==> config.mk <==
export PLATFORM = asap7
export DESIGN_NAME = shift_feed_ctrl
export DESIGN_NICKNAME = d
export VERILOG_FILES = /design/src/rtl/shift_feed_pkg.sv /design/src/rtl/shift_feed_fifo.sv /design/src/rtl/shift_feed_ctrl.sv
export SDC_FILE = /design/constraint.sdc
export NUM_CORES = 1
export LEC_CHECK = 0
export BUFFER_PORTS_ARGS = -buffer_cell BUFx2_ASAP7_75t_R
export CELL_PAD_IN_SITES_DETAIL_PLACEMENT = 0
export CELL_PAD_IN_SITES_GLOBAL_PLACEMENT = 1
export CORE_AREA = 0.5 0.5 10.6 10.8
export CORNER = TC
export CTS_CLUSTER_SIZE = 10
export DETAILED_ROUTE_END_ITERATION = 7
export DIE_AREA = 0 0 11.1 11.3
export PLACE_DENSITY_LB_ADDON = 0.3
export SKIP_CTS_REPAIR_TIMING = 1
export SLEW_MARGIN = 10
export SYNTH_ARGS = -nofsm -noshare
export SYNTH_HDL_FRONTEND = slang
export SYNTH_SLANG_ARGS = --single-unit
==> constraint.sdc <==
# times in ps, capacitances in fF
create_clock -name clk -period 250 [get_ports clk]
set_input_delay 25 -clock clk [delete_from_list [all_inputs] [get_ports clk]]
set_output_delay 25 -clock clk [all_outputs]
set_load 10 [all_outputs]
==> src/rtl/shift_feed_pkg.sv <==
// Shared types for the shift-register feeder: FSM state encoding and the
// FIFO entry layout. Optional feature macro: SHIFT_FEED_PARITY_EN adds the
// PAR state (one trailing even-parity bit per word).
package shift_feed_pkg;

    // Widest word the FIFO entry can carry; the top uses the low MSB bits.
    localparam int DATA_W_MAX = 32;

`ifdef SHIFT_FEED_PARITY_EN
    typedef enum logic [1:0] {
        IDLE  = 2'd0,
        SHIFT = 2'd1,
        PAR   = 2'd2
    } state_t;
`else
    typedef enum logic [0:0] {
        IDLE  = 1'b0,
        SHIFT = 1'b1
    } state_t;
`endif

    // One queued word: its shift direction and its parallel data.
    typedef struct packed {
        logic                  dir;
        logic [DATA_W_MAX-1:0] data;
    } fifo_entry_t;

endpackage

==> src/rtl/shift_feed_fifo.sv <==
// Small synchronous FIFO of shift_feed entries. The head entry is read
// combinationally so the controller can load the first bit on the pop edge.
module shift_feed_fifo
    import shift_feed_pkg::*;
#(
    parameter int DEPTH = 4
) (
    input  logic                         clk,
    input  logic                         rstn,
    input  logic                         push,
    input  fifo_entry_t                  push_entry,
    input  logic                         pop,
    output fifo_entry_t                  head,
    output logic                         full,
    output logic                         empty,
    output logic [$clog2(DEPTH+1)-1:0]   level
);

    localparam int PW = $clog2(DEPTH);
    localparam int LW = $clog2(DEPTH+1);
    localparam logic [LW-1:0] FULL_LVL = LW'(DEPTH);

    fifo_entry_t mem [DEPTH];

    logic [PW-1:0] wr_ptr_q, wr_ptr_d;
    logic [PW-1:0] rd_ptr_q, rd_ptr_d;
    logic [LW-1:0] level_q, level_d;
    logic          do_push, do_pop;

    assign full    = (level_q == FULL_LVL);
    assign empty   = (level_q == '0);
    assign level   = level_q;
    assign head    = mem[rd_ptr_q];
    assign do_push = push && !full;
    assign do_pop  = pop && !empty;

    // Pointer and occupancy update; DEPTH is a power of two so pointers wrap naturally.
    always_comb begin
        wr_ptr_d = do_push ? wr_ptr_q + 1'b1 : wr_ptr_q;
        rd_ptr_d = do_pop  ? rd_ptr_q + 1'b1 : rd_ptr_q;
        level_d  = level_q;
        case ({do_push, do_pop})
            2'b10:   level_d = level_q + 1'b1;
            2'b01:   level_d = level_q - 1'b1;
            default: level_d = level_q;
        endcase
    end

    // Storage write; contents need no reset because the pointers define validity.
    always_ff @(posedge clk) begin
        if (do_push) begin
            mem[wr_ptr_q] <= push_entry;
        end
    end

    // Pointer and occupancy registers.
    always_ff @(posedge clk) begin
        if (!rstn) begin
            wr_ptr_q <= '0;
            rd_ptr_q <= '0;
            level_q  <= '0;
        end else begin
            wr_ptr_q <= wr_ptr_d;
            rd_ptr_q <= rd_ptr_d;
            level_q  <= level_d;
        end
    end

endmodule

==> src/rtl/shift_feed_ctrl.sv <==
// Serialises queued parallel words onto a downstream shift register
// (d / en / dir). Words are buffered in shift_feed_fifo and shifted out
// back-to-back with no enable gap. Optional feature macro:
// SHIFT_FEED_PARITY_EN appends one even-parity bit (PAR state) per word.
module shift_feed_ctrl
    import shift_feed_pkg::*;
#(
    parameter int MSB   = 8,
    parameter int DEPTH = 4
) (
    input  logic                         clk,
    input  logic                         rstn,
    input  logic                         in_valid,
    output logic                         in_ready,
    input  logic [MSB-1:0]               in_data,
    input  logic                         in_dir,
    output logic                         d,
    output logic                         en,
    output logic                         dir,
    output logic                         circular,
    output logic                         word_done,
    output logic [$clog2(DEPTH+1)-1:0]   level
);

    localparam int CW = $clog2(MSB);
    localparam logic [CW-1:0] LAST_BIT = CW'(MSB-1);

    state_t         state_q, state_d;
    logic           en_q, en_d;
    logic           d_q, d_d;
    logic           dir_q, dir_d;
    logic           word_done_q, word_done_d;
    logic [MSB-1:0] word_q, word_d;
    logic [CW-1:0]  cnt_q, cnt_d;

    logic           start_word;
    logic           fifo_full, fifo_empty;
    fifo_entry_t    push_entry, head;
    logic [CW-1:0]  cnt_inc, bit_idx;

    // Pack the incoming word into an entry; unused high data bits are zero.
    always_comb begin
        push_entry               = '0;
        push_entry.dir           = in_dir;
        push_entry.data[MSB-1:0] = in_data;
    end

    shift_feed_fifo #(
        .DEPTH (DEPTH)
    ) u_fifo (
        .clk        (clk),
        .rstn       (rstn),
        .push       (in_valid && in_ready),
        .push_entry (push_entry),
        .pop        (start_word),
        .head       (head),
        .full       (fifo_full),
        .empty      (fifo_empty),
        .level      (level)
    );

    // High data bits beyond the configured width are never serialised.
    generate
        if (MSB < DATA_W_MAX) begin : g_hi_sink
            logic unused_hi;
            assign unused_hi = ^head.data[DATA_W_MAX-1:MSB];
        end
    endgenerate

    // Index of the bit to present in the next shift cycle: MSB-first when
    // shifting left, LSB-first when shifting right.
    assign cnt_inc = cnt_q + 1'b1;
    assign bit_idx = dir_q ? (LAST_BIT - cnt_inc) : cnt_inc;

    // Next-state and registered-output logic of the serialiser FSM.
    always_comb begin
        state_d     = state_q;
        en_d        = 1'b0;
        d_d         = d_q;
        dir_d       = dir_q;
        word_d      = word_q;
        cnt_d       = cnt_q;
        word_done_d = 1'b0;
        start_word  = 1'b0;
        case (state_q)
            IDLE: begin
                start_word = !fifo_empty;
            end
            SHIFT: begin
                if (cnt_q != LAST_BIT) begin
                    cnt_d = cnt_inc;
                    en_d  = 1'b1;
                    d_d   = word_q[bit_idx];
                end else begin
                    cnt_d = '0;
`ifdef SHIFT_FEED_PARITY_EN
                    state_d = PAR;
                    en_d    = 1'b1;
                    d_d     = ^word_q;
`else
                    state_d     = IDLE;
                    word_done_d = 1'b1;
                    start_word  = !fifo_empty;
`endif
                end
            end
`ifdef SHIFT_FEED_PARITY_EN
            PAR: begin
                state_d     = IDLE;
                word_done_d = 1'b1;
                start_word  = !fifo_empty;
            end
`endif
            default: begin
                state_d = IDLE;
            end
        endcase
        // Loading a word overrides the idle decision so consecutive words abut.
        if (start_word) begin
            state_d = SHIFT;
            en_d    = 1'b1;
            cnt_d   = '0;
            dir_d   = head.dir;
            word_d  = head.data[MSB-1:0];
            d_d     = head.dir ? head.data[MSB-1] : head.data[0];
        end
    end

    // FSM state and serialiser output registers.
    always_ff @(posedge clk) begin
        if (!rstn) begin
            state_q     <= IDLE;
            en_q        <= 1'b0;
            d_q         <= 1'b0;
            dir_q       <= 1'b0;
            word_done_q <= 1'b0;
            word_q      <= '0;
            cnt_q       <= '0;
        end else begin
            state_q     <= state_d;
            en_q        <= en_d;
            d_q         <= d_d;
            dir_q       <= dir_d;
            word_done_q <= word_done_d;
            word_q      <= word_d;
            cnt_q       <= cnt_d;
        end
    end

    assign in_ready  = !fifo_full;
    assign d         = d_q;
    assign en        = en_q;
    assign dir       = dir_q;
    assign word_done = word_done_q;
    assign circular  = 1'b0;

endmodule

==> asap7_excerpts/config.mk <==
# From asap7/config.mk (excerpt)
# A value set with ?= is a default, which the design's own settings replace.
export DONT_USE_CELLS          = *x1p*_ASAP7* *xp*_ASAP7*
export DONT_USE_CELLS          += SDF* ICG*
export IO_PLACER_H             ?= M4
export IO_PLACER_V             ?= M5
export MIN_ROUTING_LAYER       ?= M2
export MIN_CLK_ROUTING_LAYER   ?= M4
export MAX_ROUTING_LAYER       ?= M7
==> asap7_excerpts/tech.lef <==
# From asap7/lef/asap7_tech_1x_201209.lef (excerpt)
LAYER M1
  TYPE ROUTING ;
  DIRECTION VERTICAL ;
  PITCH 0.036 ;
  WIDTH 0.018 ;
END M1
LAYER M2
  TYPE ROUTING ;
  DIRECTION HORIZONTAL ;
  WIDTH 0.018 ;
  PITCH 0.045 0.036 ;
END M2
LAYER M3
  TYPE ROUTING ;
  DIRECTION VERTICAL ;
  PITCH 0.036 ;
  WIDTH 0.018 ;
END M3
LAYER M4
  TYPE ROUTING ;
  DIRECTION HORIZONTAL ;
  PITCH 0.048 ;
  WIDTH 0.024 ;
END M4
LAYER M5
  TYPE ROUTING ;
  DIRECTION VERTICAL ;
  PITCH 0.048 ;
  WIDTH 0.024 ;
END M5
LAYER M6
  TYPE ROUTING ;
  DIRECTION HORIZONTAL ;
  PITCH 0.064 ;
  WIDTH 0.032 ;
END M6
LAYER M7
  TYPE ROUTING ;
  DIRECTION VERTICAL ;
  PITCH 0.064 ;
  WIDTH 0.032 ;
  TYPE ROUTING ;
  DIRECTION VERTICAL ;
END M7
# From asap7/lef/asap7sc7p5t_28_R_1x_220121a.lef (excerpt)
SITE asap7sc7p5t
  CLASS CORE ;
  SIZE 0.054 BY 0.270 ;
END asap7sc7p5t
==> asap7_excerpts/setRC.tcl <==
# From asap7/setRC.tcl (excerpt)
# kohm/um and fF/um, for estimates until the routed wires are extracted.
set_layer_rc -layer M2 -resistance 4.62311E-02 -capacitance 1.84542E-01
set_layer_rc -layer M3 -resistance 3.63251E-02 -capacitance 1.53955E-01
set_layer_rc -layer M4 -resistance 2.03083E-02 -capacitance 1.89434E-01
set_layer_rc -layer M5 -resistance 1.93005E-02 -capacitance 1.71593E-01
set_layer_rc -layer M6 -resistance 1.18619E-02 -capacitance 1.76146E-01
set_layer_rc -layer M7 -resistance 1.25311E-02 -capacitance 1.47030E-01
set_wire_rc -signal -resistance 3.23151E-02 -capacitance 1.73323E-01
set_wire_rc -clock -resistance 5.13971E-02 -capacitance 1.44549E-01
==> asap7_excerpts/cells.lib <==
/* Parts of the Liberty data used for synthesis and timing (excerpt, values as in the source).
   Cells: for some kinds of gate, the type with the most instances after synthesis of the first run.
   Some cells of the worst setup path after layout of the first run are included. Delay tables are
   given for some arcs of that path. Further tables are examples, with their first few index points
   only. Units and nominal conditions, the same in each file, are given once. Everything else is
   left out. */
/* asap7/lib/NLDM/asap7sc7p5t_AO_RVT_TT_nldm_211120.lib.gz */
library (asap7sc7p5t_AO_RVT_TT_nldm_211120) {
  delay_model : table_lookup;
  capacitive_load_unit (1,ff);
  leakage_power_unit : "1pW";
  time_unit : "1ps";
  voltage_unit : "1V";
  nom_temperature : 25;
  nom_voltage : 0.7;
  operating_conditions (PVT_0P7V_25C) {
    process : 1;
    temperature : 25;
    voltage : 0.7;
  }
  cell (AO21x1_ASAP7_75t_R) {
    area : 0.08748;
    leakage_power () {
      value : 121.333;
    }
    pin (Y) {
      direction : output;
      function : "(A1 * A2) + (B)";
      max_capacitance : 46.08;
    }
    pin (A1) {
      direction : input;
      capacitance : 0.556025;
    }
    pin (A2) {
      direction : input;
      capacitance : 0.57002;
    }
    pin (B) {
      direction : input;
      capacitance : 0.570737;
    }
  }
}
/* asap7/lib/NLDM/asap7sc7p5t_INVBUF_RVT_TT_nldm_220122.lib.gz */
library (asap7sc7p5t_INVBUF_RVT_TT_nldm_211120) {
  cell (INVx1_ASAP7_75t_R) {
    area : 0.04374;
    leakage_power () {
      value : 51.1588;
    }
    pin (Y) {
      direction : output;
      function : "!A";
      max_capacitance : 46.08;
    }
    pin (A) {
      direction : input;
      capacitance : 0.619928;
    }
  }
}
/* asap7/lib/NLDM/asap7sc7p5t_SEQ_RVT_TT_nldm_220123.lib */
library (asap7sc7p5t_SEQ_RVT_TT_nldm_220123) {
  lu_table_template (delay_template_7x7) {
    variable_1 : input_net_transition;
    variable_2 : total_output_net_capacitance;
  }
  power_lut_template (passive_power_template_7x1) {
    variable_1 : input_transition_time;
  }
  cell (DFFHQNx1_ASAP7_75t_R) {
    area : 0.2916;
    leakage_power () {
      value : 229.737;
    }
    pin (QN) {
      direction : output;
      function : "IQN";
      max_capacitance : 46.08;
      timing () {
        related_pin : "CLK";
        timing_sense : non_unate;
        timing_type : rising_edge;
        cell_fall (delay_template_7x7) {
          index_1 ("5, 10, 20, 40, 80, 160, 320");
          index_2 ("0.72, 1.44, 2.88, 5.76, 11.52, 23.04, 46.08");
          values ( \
            "45.3965, 50.6291, 58.9449, 71.3712, 92.0028, 130.155, 205.035", \
            "47.1353, 52.3665, 60.6831, 73.1098, 93.7363, 131.906, 206.78", \
            "50.4067, 55.6394, 63.9543, 76.3841, 97.0178, 135.181, 210.049", \
            "56.0443, 61.2689, 69.5821, 82.014, 102.663, 140.816, 215.688", \
            "63.7522, 69.0054, 77.3232, 89.7627, 110.403, 148.556, 223.446", \
            "74.2208, 79.4393, 87.7537, 100.194, 120.85, 159.017, 233.905", \
            "88.24, 93.4425, 101.744, 114.199, 134.848, 173.039, 247.907" \
          );
        }
      }
    }
    pin (CLK) {
      direction : input;
      capacitance : 0.474736;
      internal_power () {
        when : "(!D * !QN)";
        fall_power (passive_power_template_7x1) {
          index_1 ("5, 10, 20");
          values ( \
            "0.573837, 0.570405, 0.564506" \
          );
        }
      }
    }
    pin (D) {
      direction : input;
      capacitance : 0.558822;
    }
    ff (IQN,IQNN) {
      clocked_on : "CLK";
      next_state : "!D";
    }
  }
}
/* asap7/lib/NLDM/asap7sc7p5t_SIMPLE_RVT_TT_nldm_211120.lib.gz */
library (asap7sc7p5t_SIMPLE_RVT_TT_nldm_211120) {
  lu_table_template (delay_template_7x7_x1) {
    variable_1 : input_net_transition;
    variable_2 : total_output_net_capacitance;
  }
  power_lut_template (power_template_7x7_x1) {
    variable_1 : input_transition_time;
    variable_2 : total_output_net_capacitance;
  }
  cell (NOR2x1_ASAP7_75t_R) {
    area : 0.08748;
    leakage_power () {
      value : 82.0628;
    }
    pin (Y) {
      direction : output;
      function : "(!A * !B)";
      max_capacitance : 46.08;
      internal_power () {
        related_pin : "B";
        rise_power (power_template_7x7_x1) {
          index_1 ("5, 10");
          index_2 ("0.72, 1.44, 2.88");
          values ( \
            "0.228081, 0.232551, 0.235763", \
            "0.22085, 0.227728, 0.229636" \
          );
        }
      }
    }
    pin (A) {
      direction : input;
      capacitance : 1.00136;
    }
    pin (B) {
      direction : input;
      capacitance : 1.01718;
    }
  }
  cell (NOR2x2_ASAP7_75t_R) {
    area : 0.1458;
    pin (Y) {
      direction : output;
      function : "(!A * !B)";
      max_capacitance : 92.16;
      timing () {
        related_pin : "B";
        timing_sense : negative_unate;
        timing_type : combinational;
        cell_fall (delay_template_7x7_x1) {
          index_1 ("5, 10, 20, 40, 80, 160, 320");
          index_2 ("1.44, 2.88, 5.76, 11.52, 23.04, 46.08, 92.16");
          values ( \
            "7.57852, 10.0167, 14.8267, 24.2517, 43.0262, 80.4816, 155.398", \
            "9.17407, 11.6296, 16.5004, 25.9813, 44.7766, 82.1907, 157.094", \
            "11.8038, 14.945, 20.0166, 29.4381, 48.2054, 85.619, 160.568", \
            "15.4181, 19.7415, 26.3428, 36.6075, 55.2911, 92.6431, 167.442", \
            "20.3562, 26.1443, 35.2838, 48.8873, 69.9344, 107.437, 181.927", \
            "27.1927, 35.0518, 47.4939, 66.1956, 94.2054, 136.107, 210.979", \
            "36.7279, 47.3142, 63.9741, 89.743, 127.333, 184.934, 269.099" \
          );
        }
      }
    }
    pin (A) {
      direction : input;
      capacitance : 1.93079;
    }
    pin (B) {
      direction : input;
      capacitance : 2.05083;
    }
  }
}
After elaboration in Yosys (flattened, before gate mapping):

Memory sizes are Yosys's and may differ from the RTL's. A register that Yosys moved wholly into a read port is not among the register bits.
Cells that the tools add are included.
Widths: inputs -> output; s select.

* bits in registers: 22
* bits in writable memories: 36
* input port bits: 12
* output and inout port bits: 9
* word-level logic and storage cells: 54
* memories kept: 1

Memory list
* u_fifo.mem: words 4, width 9, rd ports 1, clocked after Yosys merged registers in 1, write ports 1, RTL line shift_feed_fifo.sv:23 `fifo_entry_t mem [DEPTH];`

* add/subtract/negate cells: 6
* magnitude comparators: 1
* equal/unequal tests: 4
* muxes and demuxes: 19
* bitwise gates (word level): 2
* reductions and logical operators: 12

Operators by type and width (count)
* $mux 1: 12
* $add 3x1->3 const B: 2
* $mux 3: 2
* $pmux 3 s2: 1
* $reduce_bool 2->1: 3
* $add 2x1->2 const B: 2
* $lt 3x4->1 const B: 1
* $mux 2: 2
* $reduce_and 2->1: 2
* $bmux 1 s3: 1
* $eq 3x3->1 const B: 1
* $logic_and 1x1->1: 3
* $logic_not 3->1: 1
* $ne 3x3->1 const B: 1
* $sub 3x1->3 const B: 1
* $sub 3x3->3 const A: 1
* $eq 2x1->1 const B: 1
* $eq 2x2->1 const B: 1
* $logic_not 1->1: 2
* $not 1->1: 2
* $pmux 1 s2: 1
* $reduce_or 2->1: 1

Longest topological paths before layout:

Gate-level depths: netlist of the first run.

* depth after elaboration: 8
* depth in mapped cells: 9
* mapped depth without buffers: 6

Cells and area by module:

From an unflattened synthesis of the first run, not the netlist that was laid out.

* cells, all modules: 872
* area, all modules: 107.440 um^2

By module, submodules not included
* shift_feed_fifo: instances 1, cells an instance 770, area each 94.741 um^2, sequential area each 41.116 um^2
* shift_feed_ctrl: instances 1, cells an instance 102, area each 12.699 um^2, sequential area each 4.374 um^2

Worst setup path after synthesis of the first run:

OpenSTA, ideal clock, no wires.

* kind: reg-to-reg
* start point: reg dir_q, in the netlist dir
* end point: reg d_q, in the netlist d
* setup time: 21.7 ps
* arrival time: 248.1 ps
* data required time: 228.3 ps
* path slack: -19.7 ps
* cell stages (with the launch flop): 8
* path buffers: 1
* period minus slack after synthesis: 269.7 ps
* cells stage by stage: DFFHQNx1 BUFx3 INVx1 AND3x1 OA21x2 NOR2x1 AO221x1 AOI221x1

* cells in the longest elaborated chain, start to end: 6

RTL lines
* start: declaration: RTL line shift_feed_ctrl.sv:31 `logic dir_q, dir_d;`
* start signal: assignment: RTL line shift_feed_ctrl.sv:143 `dir_q <= dir_d;`
* $mux 3: RTL line shift_feed_ctrl.sv:73 `assign bit_idx = dir_q ? (LAST_BIT - cnt_inc) : cnt_inc;`
* $bmux 1 s3: RTL line shift_feed_ctrl.sv:93 `d_d = word_q[bit_idx];`
* $mux 1 (implied by the code): RTL line shift_feed_ctrl.sv:93
* $mux 1: RTL line shift_feed_ctrl.sv:90 `if (cnt_q != LAST_BIT) begin`
* $mux 1: RTL line shift_feed_ctrl.sv:85 `case (state_q)`
* $mux 1: RTL line shift_feed_ctrl.sv:119 `if (start_word) begin`
* end signal: assignment: RTL line shift_feed_ctrl.sv:134 `d_q <= 1'b0;`
* end signal: assignment: RTL line shift_feed_ctrl.sv:142 `d_q <= d_d;`
* end: declaration: RTL line shift_feed_ctrl.sv:30 `logic d_q, d_d;`

No other way between the ends. The select of a mux whose other input is x is not followed.
A chain may end at the register's enable or synchronous reset.

Worst setup path after layout of the first run:

* start point: reg u_fifo.level_q[1], in the netlist u_fifo.level[1]
* end point: mem u_fifo.mem[0][8] (netlist bit)

* cells in the longest elaborated chain, start to end: 6

RTL lines
* start: declaration: RTL line shift_feed_fifo.sv:27 `logic [LW-1:0] level_q, level_d;`
* start signal: assignment: RTL line shift_feed_fifo.sv:65 `level_q <= level_d;`
* $eq 3x3->1 *: RTL line shift_feed_fifo.sv:30 `assign full = (level_q == FULL_LVL);`
* $logic_not 1->1 *: RTL line shift_feed_fifo.sv:34, shift_feed_ctrl.sv:150
* $logic_and 1x1->1: RTL line shift_feed_ctrl.sv:53 `.push (in_valid && in_ready),`
* $logic_and 1x1->1 *: RTL line shift_feed_fifo.sv:34 `assign do_push = push && !full;`
* $mux 1 *: RTL line shift_feed_fifo.sv:51 `if (do_push) begin`
* $mux 1 (implied by the code) *: RTL line shift_feed_fifo.sv:52 `mem[wr_ptr_q] <= push_entry;`
* end: declaration: RTL line shift_feed_fifo.sv:23

Every way passes the cells marked *; elsewhere a longest branch is shown, timed or not.

Use of the excerpt's cells after synthesis of the first run:

Instances and area
* DFFHQNx1: count 60, area 17.496 um^2
* NOR2x1: count 45, area 3.937 um^2
* INVx1: count 41, area 1.793 um^2
* AO21x1: count 40, area 3.499 um^2
* NOR2x2: count 2, area 0.292 um^2
* types not in the excerpt (25): count 144, area 15.528 um^2
* total: count 332, area 42.544 um^2

Worst setup path after layout of the first run, arc by arc:

Loads are pin plus wire capacitance. Wire resistance can move a delay away from a plain table lookup.

* kind: reg-to-reg
* clock arrival at the launching flip-flop: 62.6 ps

Arcs
* DFFHQNx1: timing arc CLK->QN, transitions rise->fall, input wire delay 0.0 ps, slew at the input 33.2 ps, fanout 4, load 4.69 fF, arc delay 75.4 ps
* NAND2x2: timing arc A->Y, transitions fall->rise, input wire delay 0.3 ps, slew at the input 48.9 ps, fanout 3, load 2.88 fF, arc delay 27.3 ps
* OR2x6: timing arc B->Y, transitions rise->rise, input wire delay 0.3 ps, slew at the input 28.1 ps, fanout 2, load 1.80 fF, arc delay 26.8 ps
* AND2x4: timing arc A->Y, transitions rise->rise, input wire delay 0.1 ps, slew at the input 10.1 ps, fanout 2, load 1.57 fF, arc delay 18.6 ps
* AND3x2: timing arc C->Y, transitions rise->rise, input wire delay 0.2 ps, slew at the input 8.8 ps, fanout 3, load 4.43 fF, arc delay 37.0 ps
* BUFx6f: timing arc A->Y, transitions rise->rise, input wire delay 0.8 ps, slew at the input 28.9 ps, fanout 9, load 9.43 fF, arc delay 26.6 ps
* NOR2x2: timing arc B->Y, transitions rise->fall, input wire delay 1.2 ps, slew at the input 19.7 ps, fanout 1, load 0.63 fF, arc delay 10.0 ps
* AO21x2: timing arc B->Y, transitions fall->fall, input wire delay 0.0 ps, slew at the input 13.7 ps, fanout 1, load 0.62 fF, arc delay 25.6 ps

* arrival time: 312.7 ps
* data required time: 311.0 ps
* path slack: -1.7 ps

==> run_summary.xml, run 1 <==
<?xml version="1.0" encoding="UTF-8"?>
<metrics>
  <group name="run_status">
    <metric name="outcome" unit="">finished, violations left</metric>
    <metric name="violations_in_the_final_reports" unit="">negative setup slack</metric>
  </group>
  <group name="power_and_ir_drop">
    <metric name="power.total" unit="uW">1319</metric>
    <metric name="power_density" unit="nW/um^2">25840</metric>
    <metric name="p_leak" unit="uW">0.04548</metric>
    <metric name="vdd_ir_drop_max" unit="mV">9.846</metric>
  </group>
  <group name="worst_setup_path">
    <metric name="crit_type" unit="">flip-flop to flip-flop</metric>
    <metric name="r2r_setup_slack" unit="ps">-2</metric>
    <metric name="setup.worst_path.end_class" unit="">flip-flop</metric>
    <metric name="arrival" unit="ps">313</metric>
    <metric name="critical_r2r_capture" unit="">u_fifo.mem[0][8]</metric>
    <metric name="worst_r2r_startpoint" unit="">u_fifo.level[1]</metric>
    <metric name="worst-endpoint-required" unit="ps">311</metric>
    <metric name="crit_path_launch_type" unit="">flip-flop</metric>
    <metric name="timing.reg2reg.worst_path_depth" unit="">7</metric>
    <metric name="crit_path_max_fanout" unit="">9</metric>
  </group>
  <group name="yosys">
    <metric name="synth_nets" unit="">344</metric>
    <metric name="synthesis.yosys.warnings" unit="">1</metric>
    <metric name="syn-cell-area" unit="um^2">42.54</metric>
    <metric name="synth_cell_types" unit="">30</metric>
    <metric name="post_synth.cell_area_avg" unit="um^2">0.1281</metric>
    <metric name="synth_sequential_area_ratio" unit="%">41.12</metric>
    <metric name="synth_cells" unit="">332</metric>
    <metric name="synth-seq-cells" unit="">60</metric>
  </group>
  <group name="die">
    <metric name="floorplan.io_pins" unit="">21</metric>
    <metric name="die_height" unit="um">11.30</metric>
    <metric name="placeableCoreArea" unit="um^2">103.1</metric>
    <metric name="dieArea" unit="um^2">125.4</metric>
    <metric name="fp-row-count" unit="">38</metric>
    <metric name="initial_core_util" unit="%">41.28</metric>
    <metric name="die_width" unit="um">11.10</metric>
  </group>
  <group name="worst_hold_path">
    <metric name="hold-path-cell-count" unit="">2</metric>
    <metric name="min_to" unit="">u_fifo.wr_ptr_q[0]</metric>
    <metric name="worst_hold_startpoint" unit="">rstn</metric>
    <metric name="worstHoldPathType" unit="">input pin to flip-flop</metric>
  </group>
  <group name="sta">
    <metric name="finalHoldWorstSlack" unit="ps">4.881</metric>
    <metric name="postLayoutSetupSlackWorst" unit="ps">-1.701</metric>
    <metric name="worst_clock_skew" unit="ps">6.807</metric>
    <metric name="finalHoldViolations" unit="">0</metric>
    <metric name="slew_headroom" unit="%">75.76</metric>
    <metric name="worst-slew-pin-transition" unit="ps">77.58</metric>
    <metric name="period_needed" unit="ps">251.7</metric>
    <metric name="grt_setup_unrepaired" unit="">yes</metric>
    <metric name="clock.fmax" unit="GHz">3.973</metric>
    <metric name="setup-violations-final" unit="">7</metric>
    <metric name="fin_crit_sh" unit="%">100.7</metric>
    <metric name="slew_viol_final" unit="">0</metric>
  </group>
  <group name="final_layout">
    <metric name="syn_to_final_growth" unit="%">19.98</metric>
    <metric name="antenna-diode-count" unit="">0</metric>
    <metric name="mostFrequentLayoutCells" unit="">DFFHQNx1_ASAP7_75t_R (59), BUFx2_ASAP7_75t_R (48), NOR2x1_ASAP7_75t_R (43)</metric>
    <metric name="finish.net_count" unit="">410</metric>
    <metric name="multi_input_comb_area" unit="um^2">21.01</metric>
    <metric name="number_of_filler_instances_in_the_final_layout" unit="">567</metric>
    <metric name="finalInstanceArea" unit="um^2">51.04</metric>
    <metric name="layout-drive-gt1-share" unit="%">38.56</metric>
    <metric name="commonest_non_fill_non_tap_cell_in_the_layout" unit="">DFFHQNx1_ASAP7_75t_R</metric>
    <metric name="register_area" unit="um^2">17.51</metric>
  </group>
  <group name="global_routing">
    <metric name="grt_remaining_overflow" unit="">0</metric>
    <metric name="wire_length_of_the_first_global_routing_pass" unit="um">1097</metric>
    <metric name="grt_pass1_vias" unit="">2426</metric>
    <metric name="grt_max_degree" unit="">24</metric>
    <metric name="gr-usage-all-layers" unit="%">6.953</metric>
  </group>
  <group name="route">
    <metric name="drt_iter0_drc" unit="">71</metric>
    <metric name="routed_wl" unit="um">753</metric>
    <metric name="drcViolationCount" unit="">0</metric>
    <metric name="dr.pass1.iters" unit="">2</metric>
    <metric name="vias" unit="">2826</metric>
    <metric name="postRouteAntennaNets" unit="">0</metric>
    <metric name="post_drt_via_cell_ratio" unit="">5.912</metric>
    <metric name="post_drt_wl_per_cell" unit="um">1.575</metric>
  </group>
  <group name="clock_network">
    <metric name="tritoncts.num_buffers" unit="">9</metric>
    <metric name="cts_tree" unit="">done</metric>
    <metric name="ctsRootBufferMaster" unit="">BUFx2_ASAP7_75t_R</metric>
    <metric name="htree_levels" unit="">3</metric>
    <metric name="cts.path.max_buffers" unit="">2</metric>
    <metric name="clock_latency" unit="ps">63</metric>
    <metric name="clock_sink_total" unit="">60</metric>
    <metric name="cts.reportedPaths.clkPinSlew" unit="ps">33</metric>
  </group>
  <group name="place">
    <metric name="routabilityCongestion" unit="">0.4988</metric>
    <metric name="total_placed_instance_area" unit="um^2">46.41</metric>
    <metric name="dp_hpwl" unit="um">466.5</metric>
    <metric name="dpl_worst_slack" unit="ps">0.9088</metric>
    <metric name="port_buffers" unit="">19</metric>
  </group>
  <group name="run">
    <metric name="drv_cap" unit="">0</metric>
  </group>
</metrics>
[how the worst max path moves through the flow]
stage,start,endpoint,slack (ps),cells past startpoint
after global routing,u_fifo.level[1],u_fifo.mem[0][4],-9,7
final,u_fifo.level[1],u_fifo.mem[0][8],-2,7
after global placement,cnt_q[0],d,3,6
after floorplan,u_fifo.level[0],u_fifo.mem[2][8],-1,9
after CTS,u_fifo.level[0],in_ready,-7,3
after detailed placement,cnt_q[0],d,0.9,6
[cell families after synthesis]
group / count (synthesis) / share of synthesized area (%)
other: 1 / 0.1028
XOR/XNOR: 8 / 3.016
flip-flops: 60 / 41.12
buffers and inverters: 62 / 9.733
AO/OA/AOI/OAI: 84 / 20.25
AND/OR/NAND/NOR: 117 / 25.77
[final cells by class]
| class | instances | area share [%] |
|---|---|---|
| well taps | 76 | 4.342 |
| inverters | 41 | 3.542 |
| clock inverters | 2 | 0.2856 |
| repair buffers | 76 | 13.28 |
| clock buffers | 13 | 2.999 |
| multi-input cells | 209 | 41.16 |
| tie cells | 1 | 0.08569 |
| flip-flops and latches | 60 | 34.30 |
[synthesized netlist by cell type]
| library cell | n | area (um^2) |
|---|---|---|
| DFFHQNx1_ASAP7_75t_R | 60 | 17.50 |
| NOR2x1_ASAP7_75t_R | 45 | 3.937 |
| INVx1_ASAP7_75t_R | 41 | 1.793 |
| AO21x1_ASAP7_75t_R | 40 | 3.499 |
| OA211x2_ASAP7_75t_R | 27 | 3.149 |
| NAND2x1_ASAP7_75t_R | 24 | 2.100 |
| AND3x1_ASAP7_75t_R | 15 | 1.312 |
| OR3x1_ASAP7_75t_R | 15 | 1.312 |
| BUFx2_ASAP7_75t_R | 9 | 0.6561 |
| OA21x2_ASAP7_75t_R | 7 | 0.7144 |
| OAI21x1_ASAP7_75t_R | 6 | 0.6998 |
| XNOR2x2_ASAP7_75t_R | 6 | 0.9623 |
| AND2x2_ASAP7_75t_R | 5 | 0.4374 |
| BUFx3_ASAP7_75t_R | 5 | 0.4374 |
| BUFx6f_ASAP7_75t_R | 5 | 0.7290 |
| AND4x1_ASAP7_75t_R | 2 | 0.2041 |
| AO21x2_ASAP7_75t_R | 2 | 0.2041 |
| BUFx12f_ASAP7_75t_R | 2 | 0.5249 |
| NOR2x2_ASAP7_75t_R | 2 | 0.2916 |
| OR2x2_ASAP7_75t_R | 2 | 0.1750 |
| OR2x6_ASAP7_75t_R | 2 | 0.3499 |
| XOR2x2_ASAP7_75t_R | 2 | 0.3208 |
| AND2x4_ASAP7_75t_R | 1 | 0.1458 |
| AO221x1_ASAP7_75t_R | 1 | 0.1458 |
| AOI221x1_ASAP7_75t_R | 1 | 0.2041 |
| NAND2x2_ASAP7_75t_R | 1 | 0.1458 |
| NAND3x1_ASAP7_75t_R | 1 | 0.1604 |
| NOR3x2_ASAP7_75t_R | 1 | 0.2916 |
| OR4x1_ASAP7_75t_R | 1 | 0.1021 |
| TIELOx1_ASAP7_75t_R | 1 | 0.04374 |
[critical path: stages, from the launching register on]
cell                  delay (ps)
DFFHQNx1_ASAP7_75t_R          75
NAND2x2_ASAP7_75t_R           27
OR2x6_ASAP7_75t_R             27
AND2x4_ASAP7_75t_R            19
AND3x2_ASAP7_75t_R            37
BUFx6f_ASAP7_75t_R            27
NOR2x2_ASAP7_75t_R            10
AO21x2_ASAP7_75t_R            26
[layer usage]
layer | GRT usage, % | vias up | wire length [um]
M1 | - | 1218 | -
M2 | 16.80 | 1513 | 338
M3 | 13.14 | 76 | 365
M4 | 1.811 | 19 | 36
M5 | 2.315 | 0 | 12
M6 | 0 | 0 | 0
M7 | 0 | - | 0
[registers in the layout, indices dropped and copies added, names as in the netlist, named ones only]
name             flops
u_fifo.rd_ptr_q      2
u_fifo.mem          36
d                    1
word_done            1
u_fifo.wr_ptr_q      2
cnt_q                3
u_fifo.level         3
dir                  1
en                   1
word_q               8
[where the power goes]
group	leakage (uW)	switching (uW)	internal, uW
Combinational	0.0297	262	310
Clock	0.00206	106	110
Sequential	0.0137	75.7	456
Total	0.0455	444	875
[stage by stage]
| step | instances | TNS (ps) | utilization, % |
|---|---|---|---|
| floorplan | 332 | -2.543 | - |
| global placement | 429 | 0 | 45.03 |
| detailed placement | 429 | 0 | 45.03 |
| CTS | 444 | -11.99 | 46.66 |
| global route | 478 | -98.72 | 49.53 |
| finish | 478 | -5.954 | 49.53 |
Power figures use the tool's default switching activity.
==> run 2, diff against run 1 <==
Settings changed: CORE_AREA 0.5 0.5 10.6 10.8 to 1.5 1.5 11.6 11.8, CTS_CLUSTER_DIAMETER set to 15, DIE_AREA 0 0 11.1 11.3 to 0 0 13.1 13.3.
==> run 2 against run 1 <==
Against the previous run: utilization is 1.7 points higher; worst setup slack better by 0.10 ps; wire length is 3.2% higher; non-clock buffer count stayed put; first-iteration DRC count is 11% lower; flip-flop and latch count stayed put; cell count is 0.42% lower; critical path depth is 1 higher; the run still ends with negative setup slack unresolved.
==> run_summary.xml, run 2 (synthesis results as in run 1) <==
<?xml version="1.0" encoding="UTF-8"?>
<metrics>
  <group name="place">
    <metric name="total_placed_instance_area" unit="um^2">46.58</metric>
    <metric name="routabilityCongestion" unit="">0.5102</metric>
    <metric name="dp_hpwl" unit="um">512</metric>
    <metric name="port_buffers" unit="">19</metric>
    <metric name="dpl_worst_slack" unit="ps">-1.538</metric>
  </group>
  <group name="route">
    <metric name="dr.pass1.iters" unit="">3</metric>
    <metric name="drt_iter0_drc" unit="">63</metric>
    <metric name="drcViolationCount" unit="">0</metric>
    <metric name="vias" unit="">2875</metric>
    <metric name="postRouteAntennaNets" unit="">0</metric>
    <metric name="post_drt_via_cell_ratio" unit="">6.040</metric>
    <metric name="post_drt_wl_per_cell" unit="um">1.632</metric>
    <metric name="routed_wl" unit="um">777</metric>
  </group>
  <group name="final_layout">
    <metric name="registers.top_by_ff_count" unit="">u_fifo.mem</metric>
    <metric name="layout-drive-gt1-share" unit="%">39.80</metric>
    <metric name="mostFrequentLayoutCells" unit="">DFFHQNx1_ASAP7_75t_R (55), BUFx2_ASAP7_75t_R (49), NOR2x1_ASAP7_75t_R (43)</metric>
    <metric name="antenna-diode-count" unit="">0</metric>
    <metric name="register_area" unit="um^2">17.57</metric>
    <metric name="commonest_non_fill_non_tap_cell_in_the_layout" unit="">DFFHQNx1_ASAP7_75t_R</metric>
    <metric name="largest_reg_flops" unit="">36</metric>
    <metric name="biggestRegsByFlops" unit="">u_fifo.mem (36), word_q (8)</metric>
    <metric name="number_of_filler_instances_in_the_final_layout" unit="">565</metric>
    <metric name="finish.net_count" unit="">410</metric>
    <metric name="syn_to_final_growth" unit="%">20.73</metric>
    <metric name="finish.utilization" unit="%">51.19</metric>
    <metric name="finalInstanceArea" unit="um^2">51.37</metric>
    <metric name="multi_input_comb_area" unit="um^2">21.35</metric>
  </group>
  <group name="sta">
    <metric name="clock.fmax" unit="GHz">3.975</metric>
    <metric name="fin_crit_sh" unit="%">100.6</metric>
    <metric name="grt_setup_unrepaired" unit="">yes</metric>
    <metric name="finalHoldViolations" unit="">0</metric>
    <metric name="worst_clock_skew" unit="ps">6.786</metric>
    <metric name="slew_viol_final" unit="">0</metric>
    <metric name="finalSetupTns" unit="ps">-1.809</metric>
    <metric name="worst-slew-pin-transition" unit="ps">80.97</metric>
    <metric name="period_needed" unit="ps">251.6</metric>
    <metric name="postLayoutSetupSlackWorst" unit="ps">-1.598</metric>
    <metric name="setup-violations-final" unit="">2</metric>
    <metric name="slew_headroom" unit="%">74.70</metric>
  </group>
  <group name="worst_setup_path">
    <metric name="cell_with_the_largest_stage_delay_on_the_worst_path" unit="">DFFHQNx2_ASAP7_75t_R</metric>
    <metric name="arrival" unit="ps">316</metric>
    <metric name="crit_type" unit="">flip-flop to flip-flop</metric>
    <metric name="worst-endpoint-required" unit="ps">315</metric>
    <metric name="worst_path_depth" unit="">8</metric>
    <metric name="timing.critical_path.from" unit="">u_fifo.level[0]</metric>
    <metric name="worst_r2r_startpoint" unit="">u_fifo.level[0]</metric>
    <metric name="slowest_delay" unit="ps">78</metric>
    <metric name="setup.worst_path.end_class" unit="">flip-flop</metric>
    <metric name="cp_num_buf_inv" unit="">2</metric>
    <metric name="r2r_setup_slack" unit="ps">-2</metric>
    <metric name="timing.reg2reg.worst_path_depth" unit="">8</metric>
    <metric name="critPathTopFamily" unit="">flip-flops</metric>
    <metric name="critical_r2r_capture" unit="">u_fifo.level[1]</metric>
    <metric name="crit_path_max_fanout" unit="">4</metric>
    <metric name="timing.critical_path.cells" unit="">BUFx6f &gt; NAND3x2 &gt; OAI21x1 &gt; BUFx3 &gt; AND3x1 &gt; NOR2x1 &gt; XNOR2x2 &gt; AND2x2</metric>
    <metric name="setup.worst_path.end" unit="">u_fifo.level[1]</metric>
    <metric name="crit_path_launch_type" unit="">flip-flop</metric>
  </group>
  <group name="die">
    <metric name="initial_core_util" unit="%">42.40</metric>
    <metric name="die_height" unit="um">13.30</metric>
    <metric name="dieArea" unit="um^2">174.2</metric>
    <metric name="die_width" unit="um">13.10</metric>
    <metric name="floorplan.io_pins" unit="">21</metric>
    <metric name="fp-row-count" unit="">37</metric>
    <metric name="placeableCoreArea" unit="um^2">100.3</metric>
  </group>
  <group name="clock_network">
    <metric name="tritoncts.num_buffers" unit="">9</metric>
    <metric name="ctsRootBufferMaster" unit="">BUFx2_ASAP7_75t_R</metric>
    <metric name="clock_sink_total" unit="">60</metric>
    <metric name="cts.path.max_buffers" unit="">2</metric>
    <metric name="clock_latency" unit="ps">62</metric>
    <metric name="cts.reportedPaths.clkPinSlew" unit="ps">32</metric>
    <metric name="cts_tree" unit="">done</metric>
    <metric name="htree_levels" unit="">3</metric>
  </group>
  <group name="worst_hold_path">
    <metric name="worst_hold_startpoint" unit="">in_data[7]</metric>
    <metric name="worstHoldPathType" unit="">input pin to flip-flop</metric>
  </group>
  <group name="run_status">
    <metric name="violations_in_the_final_reports" unit="">negative setup slack</metric>
    <metric name="outcome" unit="">finished, violations left</metric>
  </group>
  <group name="power_and_ir_drop">
    <metric name="share_comb_of_total_power" unit="%">44.7</metric>
    <metric name="p_sw_share" unit="%">33.86</metric>
    <metric name="power.total" unit="uW">1311</metric>
    <metric name="internal_power" unit="uW">867.2</metric>
    <metric name="sequential_power_share" unit="%">40.8</metric>
    <metric name="power_density" unit="nW/um^2">25530</metric>
    <metric name="power_dissipated_by_switching_net_loads" unit="uW">444.1</metric>
    <metric name="vdd_ir_drop_max" unit="mV">7.591</metric>
    <metric name="power.clock.fraction" unit="%">14.5</metric>
    <metric name="p_leak" unit="uW">0.04597</metric>
  </group>
  <group name="global_routing">
    <metric name="grt_pass1_vias" unit="">2570</metric>
    <metric name="grt_max_degree" unit="">24</metric>
    <metric name="grt_remaining_overflow" unit="">0</metric>
    <metric name="gr-usage-all-layers" unit="%">5.237</metric>
    <metric name="wire_length_of_the_first_global_routing_pass" unit="um">1172</metric>
  </group>
  <group name="run">
    <metric name="drv_cap" unit="">0</metric>
  </group>
</metrics>
## run 2: area by class of cell
type | instances | share of cell area [%]
multi-input cells | 209 | 41.56
repair buffers | 76 | 13.62
tie cells | 1 | 0.08515
flip-flops and latches | 60 | 34.20
clock buffers | 15 | 2.810
well taps | 74 | 4.201
inverters | 41 | 3.520
## run 2: worst min-delay path by stage
| stage | slack [ps] | endpoint | cells after the start |
|---|---|---|---|
| floorplan | 33 | u_fifo.mem[3][8] | 1 |
| global placement | 55 | u_fifo.mem[3][6] | 2 |
| detailed placement | 55 | u_fifo.mem[0][5] | 2 |
| CTS | -17 | u_fifo.mem[0][5] | 2 |
| global route | 0.3 | u_fifo.mem[1][7] | 3 |
| finish | 5 | u_fifo.mem[1][7] | 3 |
## run 2: power by group through the flow
stage          sequential [uW]  combinational, uW  clock, uW
5_1_grt                    542                615        202
2_1_floorplan              534                478          0
3_3_place_gp               547                542          0
4_1_cts                    534                545        193
6_report                   535                586        190
3_5_place_dp               547                543          0
## run 2: layer usage
| layer | vias to the layer above | wire length, um | GRT usage (%) |
|---|---|---|---|
| M1 | 1217 | - | - |
| M2 | 1557 | 336 | 11.86 |
| M3 | 81 | 378 | 9.935 |
| M4 | 20 | 42 | 2.000 |
| M5 | 0 | 21 | 1.920 |
| M6 | 0 | 0 | 0 |
| M7 | - | 0 | 0 |
## run 2: tightest hold or removal path, cell delays in order
cell,delay (ps)
BUFx2_ASAP7_75t_R,15
BUFx2_ASAP7_75t_R,20
AO21x1_ASAP7_75t_R,21
## run 2: metrics by stage
stage / instances / hold slack [ps]
after floorplan: 332 / 33.20
after global placement: 429 / 55.00
after detailed placement: 429 / 55.12
after CTS: 444 / -17.41
after global routing: 476 / 0.2896
final: 476 / 5.226
==> run 3, diff against run 2 <==
Settings changed: PLACE_DENSITY set to 0.75, PLACE_DENSITY_LB_ADDON 0.3 to unset.
==> run 3 against run 2 <==
Against the previous run: the run now ends clean; worst setup slack improved by 3.9 ps; die area did not move; via count fell by 3.8%; sequential power barely moved; global-route usage fell by 0.25 points; cell count fell by 1.1%; critical path type unchanged; sequential share of layout area rose by 0.53 points; clock power fell by 13%; flip-flop and latch count did not move; critical endpoint is now word_q[1]; total power fell by 3.2%; wire length fell by 2.2%; first-iteration DRC count fell by 30%.
==> run_summary.xml, run 3 (synthesis results as in run 1) <==
<?xml version="1.0" encoding="UTF-8"?>
<metrics>
  <group name="global_routing">
    <metric name="gr-usage-all-layers" unit="%">4.984</metric>
    <metric name="globalRoutem3Util" unit="%">8.886</metric>
    <metric name="grt_max_degree" unit="">24</metric>
    <metric name="wire_length_of_the_first_global_routing_pass" unit="um">1119</metric>
    <metric name="grt-busiest-layer" unit="">M2</metric>
    <metric name="grt_pass1_vias" unit="">2522</metric>
    <metric name="grt_remaining_overflow" unit="">0</metric>
    <metric name="global_route.usage.m4" unit="%">1.581</metric>
    <metric name="grt_util_m2" unit="%">11.80</metric>
  </group>
  <group name="sta">
    <metric name="worst-slew-pin-transition" unit="ps">75.35</metric>
    <metric name="setup-violations-final" unit="">0</metric>
    <metric name="postLayoutSetupSlackWorst" unit="ps">2.334</metric>
    <metric name="period_needed" unit="ps">247.7</metric>
    <metric name="grt_setup_unrepaired" unit="">yes</metric>
    <metric name="fin_crit_sh" unit="%">99.07</metric>
    <metric name="clock.fmax" unit="GHz">4.038</metric>
    <metric name="finalHoldViolations" unit="">0</metric>
    <metric name="worst_clock_skew" unit="ps">6.537</metric>
    <metric name="slew_headroom" unit="%">76.45</metric>
    <metric name="slew_viol_final" unit="">0</metric>
  </group>
  <group name="worst_setup_path">
    <metric name="critPathTopFamily" unit="">flip-flops</metric>
    <metric name="crit_path_max_fanout" unit="">7</metric>
    <metric name="slowest_delay" unit="ps">74</metric>
    <metric name="critical_r2r_capture" unit="">word_q[1]</metric>
    <metric name="worst_path_depth" unit="">6</metric>
    <metric name="setup.worst_path.end_class" unit="">flip-flop</metric>
    <metric name="worst-endpoint-required" unit="ps">307</metric>
    <metric name="r2r_setup_slack" unit="ps">2</metric>
    <metric name="worst_r2r_startpoint" unit="">u_fifo.level[0]</metric>
    <metric name="timing.critical_path.cells" unit="">BUFx3 &gt; NAND3x2 &gt; OAI21x1 &gt; BUFx6f &gt; OR3x1 &gt; OA211x2</metric>
    <metric name="cell_with_the_largest_stage_delay_on_the_worst_path" unit="">DFFHQNx2_ASAP7_75t_R</metric>
    <metric name="crit_type" unit="">flip-flop to flip-flop</metric>
    <metric name="crit_path_launch_type" unit="">flip-flop</metric>
    <metric name="cp_num_buf_inv" unit="">2</metric>
    <metric name="arrival" unit="ps">305</metric>
    <metric name="timing.reg2reg.worst_path_depth" unit="">6</metric>
  </group>
  <group name="die">
    <metric name="placeableCoreArea" unit="um^2">100.3</metric>
    <metric name="dieArea" unit="um^2">174.2</metric>
    <metric name="fp-row-count" unit="">37</metric>
    <metric name="die_height" unit="um">13.30</metric>
    <metric name="die_width" unit="um">13.10</metric>
    <metric name="floorplan.io_pins" unit="">21</metric>
    <metric name="initial_core_util" unit="%">42.40</metric>
  </group>
  <group name="worst_hold_path">
    <metric name="worstHoldPathType" unit="">input pin to flip-flop</metric>
    <metric name="worst_hold_startpoint" unit="">in_data[3]</metric>
    <metric name="min_to" unit="">u_fifo.mem[0][3]</metric>
    <metric name="hold-path-cell-count" unit="">3</metric>
  </group>
  <group name="final_layout">
    <metric name="antenna-diode-count" unit="">0</metric>
    <metric name="mostFrequentLayoutCells" unit="">DFFHQNx1_ASAP7_75t_R (58), BUFx2_ASAP7_75t_R (49), NOR2x1_ASAP7_75t_R (43)</metric>
    <metric name="syn_to_final_growth" unit="%">18.61</metric>
    <metric name="finish.utilization" unit="%">50.29</metric>
    <metric name="biggestRegsByFlops" unit="">u_fifo.mem (36), word_q (8)</metric>
    <metric name="commonest_non_fill_non_tap_cell_in_the_layout" unit="">DFFHQNx1_ASAP7_75t_R</metric>
    <metric name="largest_reg_flops" unit="">36</metric>
    <metric name="finish.net_count" unit="">405</metric>
    <metric name="registers.top_by_ff_count" unit="">u_fifo.mem</metric>
    <metric name="layout-drive-gt1-share" unit="%">38.29</metric>
  </group>
  <group name="route">
    <metric name="routed_wl" unit="um">760</metric>
    <metric name="vias" unit="">2766</metric>
    <metric name="dr.pass1.iters" unit="">4</metric>
    <metric name="post_drt_wl_per_cell" unit="um">1.614</metric>
    <metric name="post_drt_via_cell_ratio" unit="">5.873</metric>
    <metric name="drcViolationCount" unit="">0</metric>
    <metric name="drt_iter0_drc" unit="">44</metric>
    <metric name="postRouteAntennaNets" unit="">0</metric>
  </group>
  <group name="place">
    <metric name="port_buffers" unit="">19</metric>
    <metric name="dpl_worst_slack" unit="ps">2.022</metric>
    <metric name="routabilityCongestion" unit="">0.5091</metric>
    <metric name="dp_hpwl" unit="um">492.6</metric>
  </group>
  <group name="run_status">
    <metric name="outcome" unit="">finished clean</metric>
  </group>
  <group name="clock_network">
    <metric name="htree_levels" unit="">3</metric>
    <metric name="clock_sink_total" unit="">60</metric>
    <metric name="cts_tree" unit="">done</metric>
    <metric name="cts.path.max_buffers" unit="">2</metric>
    <metric name="cts.reportedPaths.clkPinSlew" unit="ps">31</metric>
    <metric name="clock_latency" unit="ps">62</metric>
    <metric name="ctsRootBufferMaster" unit="">BUFx2_ASAP7_75t_R</metric>
    <metric name="tritoncts.num_buffers" unit="">9</metric>
  </group>
  <group name="power_and_ir_drop">
    <metric name="power_density" unit="nW/um^2">25150</metric>
    <metric name="vdd_ir_drop_max" unit="mV">8.092</metric>
    <metric name="p_leak" unit="uW">0.04406</metric>
  </group>
  <group name="run">
    <metric name="drv_cap" unit="">0</metric>
  </group>
</metrics>
-- run 3: cell types whose count changed in the layout (fill, tap and decap cells not counted) --
cell	change
INVx3_ASAP7_75t_R	+1
DFFHQNx1_ASAP7_75t_R	+3
DFFHQNx2_ASAP7_75t_R	-3
BUFx6f_ASAP7_75t_R	-4
BUFx4f_ASAP7_75t_R	+2
BUFx10_ASAP7_75t_R	-2
BUFx3_ASAP7_75t_R	-2
-- run 3: worst max-delay path by stage --
| stage | start | endpoint | slack (ps) |
|---|---|---|---|
| after floorplan | u_fifo.level[0] | u_fifo.mem[2][8] | -1 |
| after global placement | cnt_q[0] | d | 4 |
| after detailed placement | cnt_q[0] | d | 2 |
| after CTS | u_fifo.level[1] | in_ready | -5 |
| after global routing | u_fifo.level[1] | word_q[3] | -4 |
| final | u_fifo.level[0] | word_q[1] | 2 |
-- run 3: final cells by class --
class / count / area, um^2
Clock buffer: 14 / 1.152
Clock inverter: 1 / 0.07290
Fill cell: 533 / 49.88
Inverter: 41 / 1.808
Multi-Input combinational cell: 209 / 21.35
Sequential cell: 60 / 17.53
Tap cell: 74 / 2.158
Tie cell: 1 / 0.04374
Timing Repair Buffer: 71 / 6.357
-- run 3: power breakdown --
group	leakage, uW	internal, uW	switching (uW)
registers	0.0137	456	79.3
clock network	0.00124	66.9	98.1
logic	0.0291	309	260
-- run 3: metrics by stage --
step	total power [uW]	cell area [um^2]	setup TNS (ps)	instances	hold slack, ps
after floorplan	1011	42.68	-2.543	332	33.20
after global placement	1084	46.35	0	427	54.78
after detailed placement	1086	46.35	0	427	55.02
after CTS	1241	47.57	-4.792	442	-16.52
after global routing	1319	50.46	-33.36	471	-0.3480
final	1269	50.46	0	471	2.582
-- run 3: worst register-to-register path, stage by stage (launching register included) --
cell and delay, ps:
DFFHQNx2_ASAP7_75t_R 74, BUFx3_ASAP7_75t_R 28, NAND3x2_ASAP7_75t_R 21, OAI21x1_ASAP7_75t_R 26
BUFx6f_ASAP7_75t_R 27, OR3x1_ASAP7_75t_R 31, OA211x2_ASAP7_75t_R 36
-- run 3: metal layers --
metal  vias to the layer above  part of all wire, %  wire [um]
M1                        1207                    -          -
M2                        1457                   44        334
M3                          80                   47        359
M4                          22                  5.5         42
M5                           0                  3.0         23
M6                           0                    0          0
M7                           -                    0          0
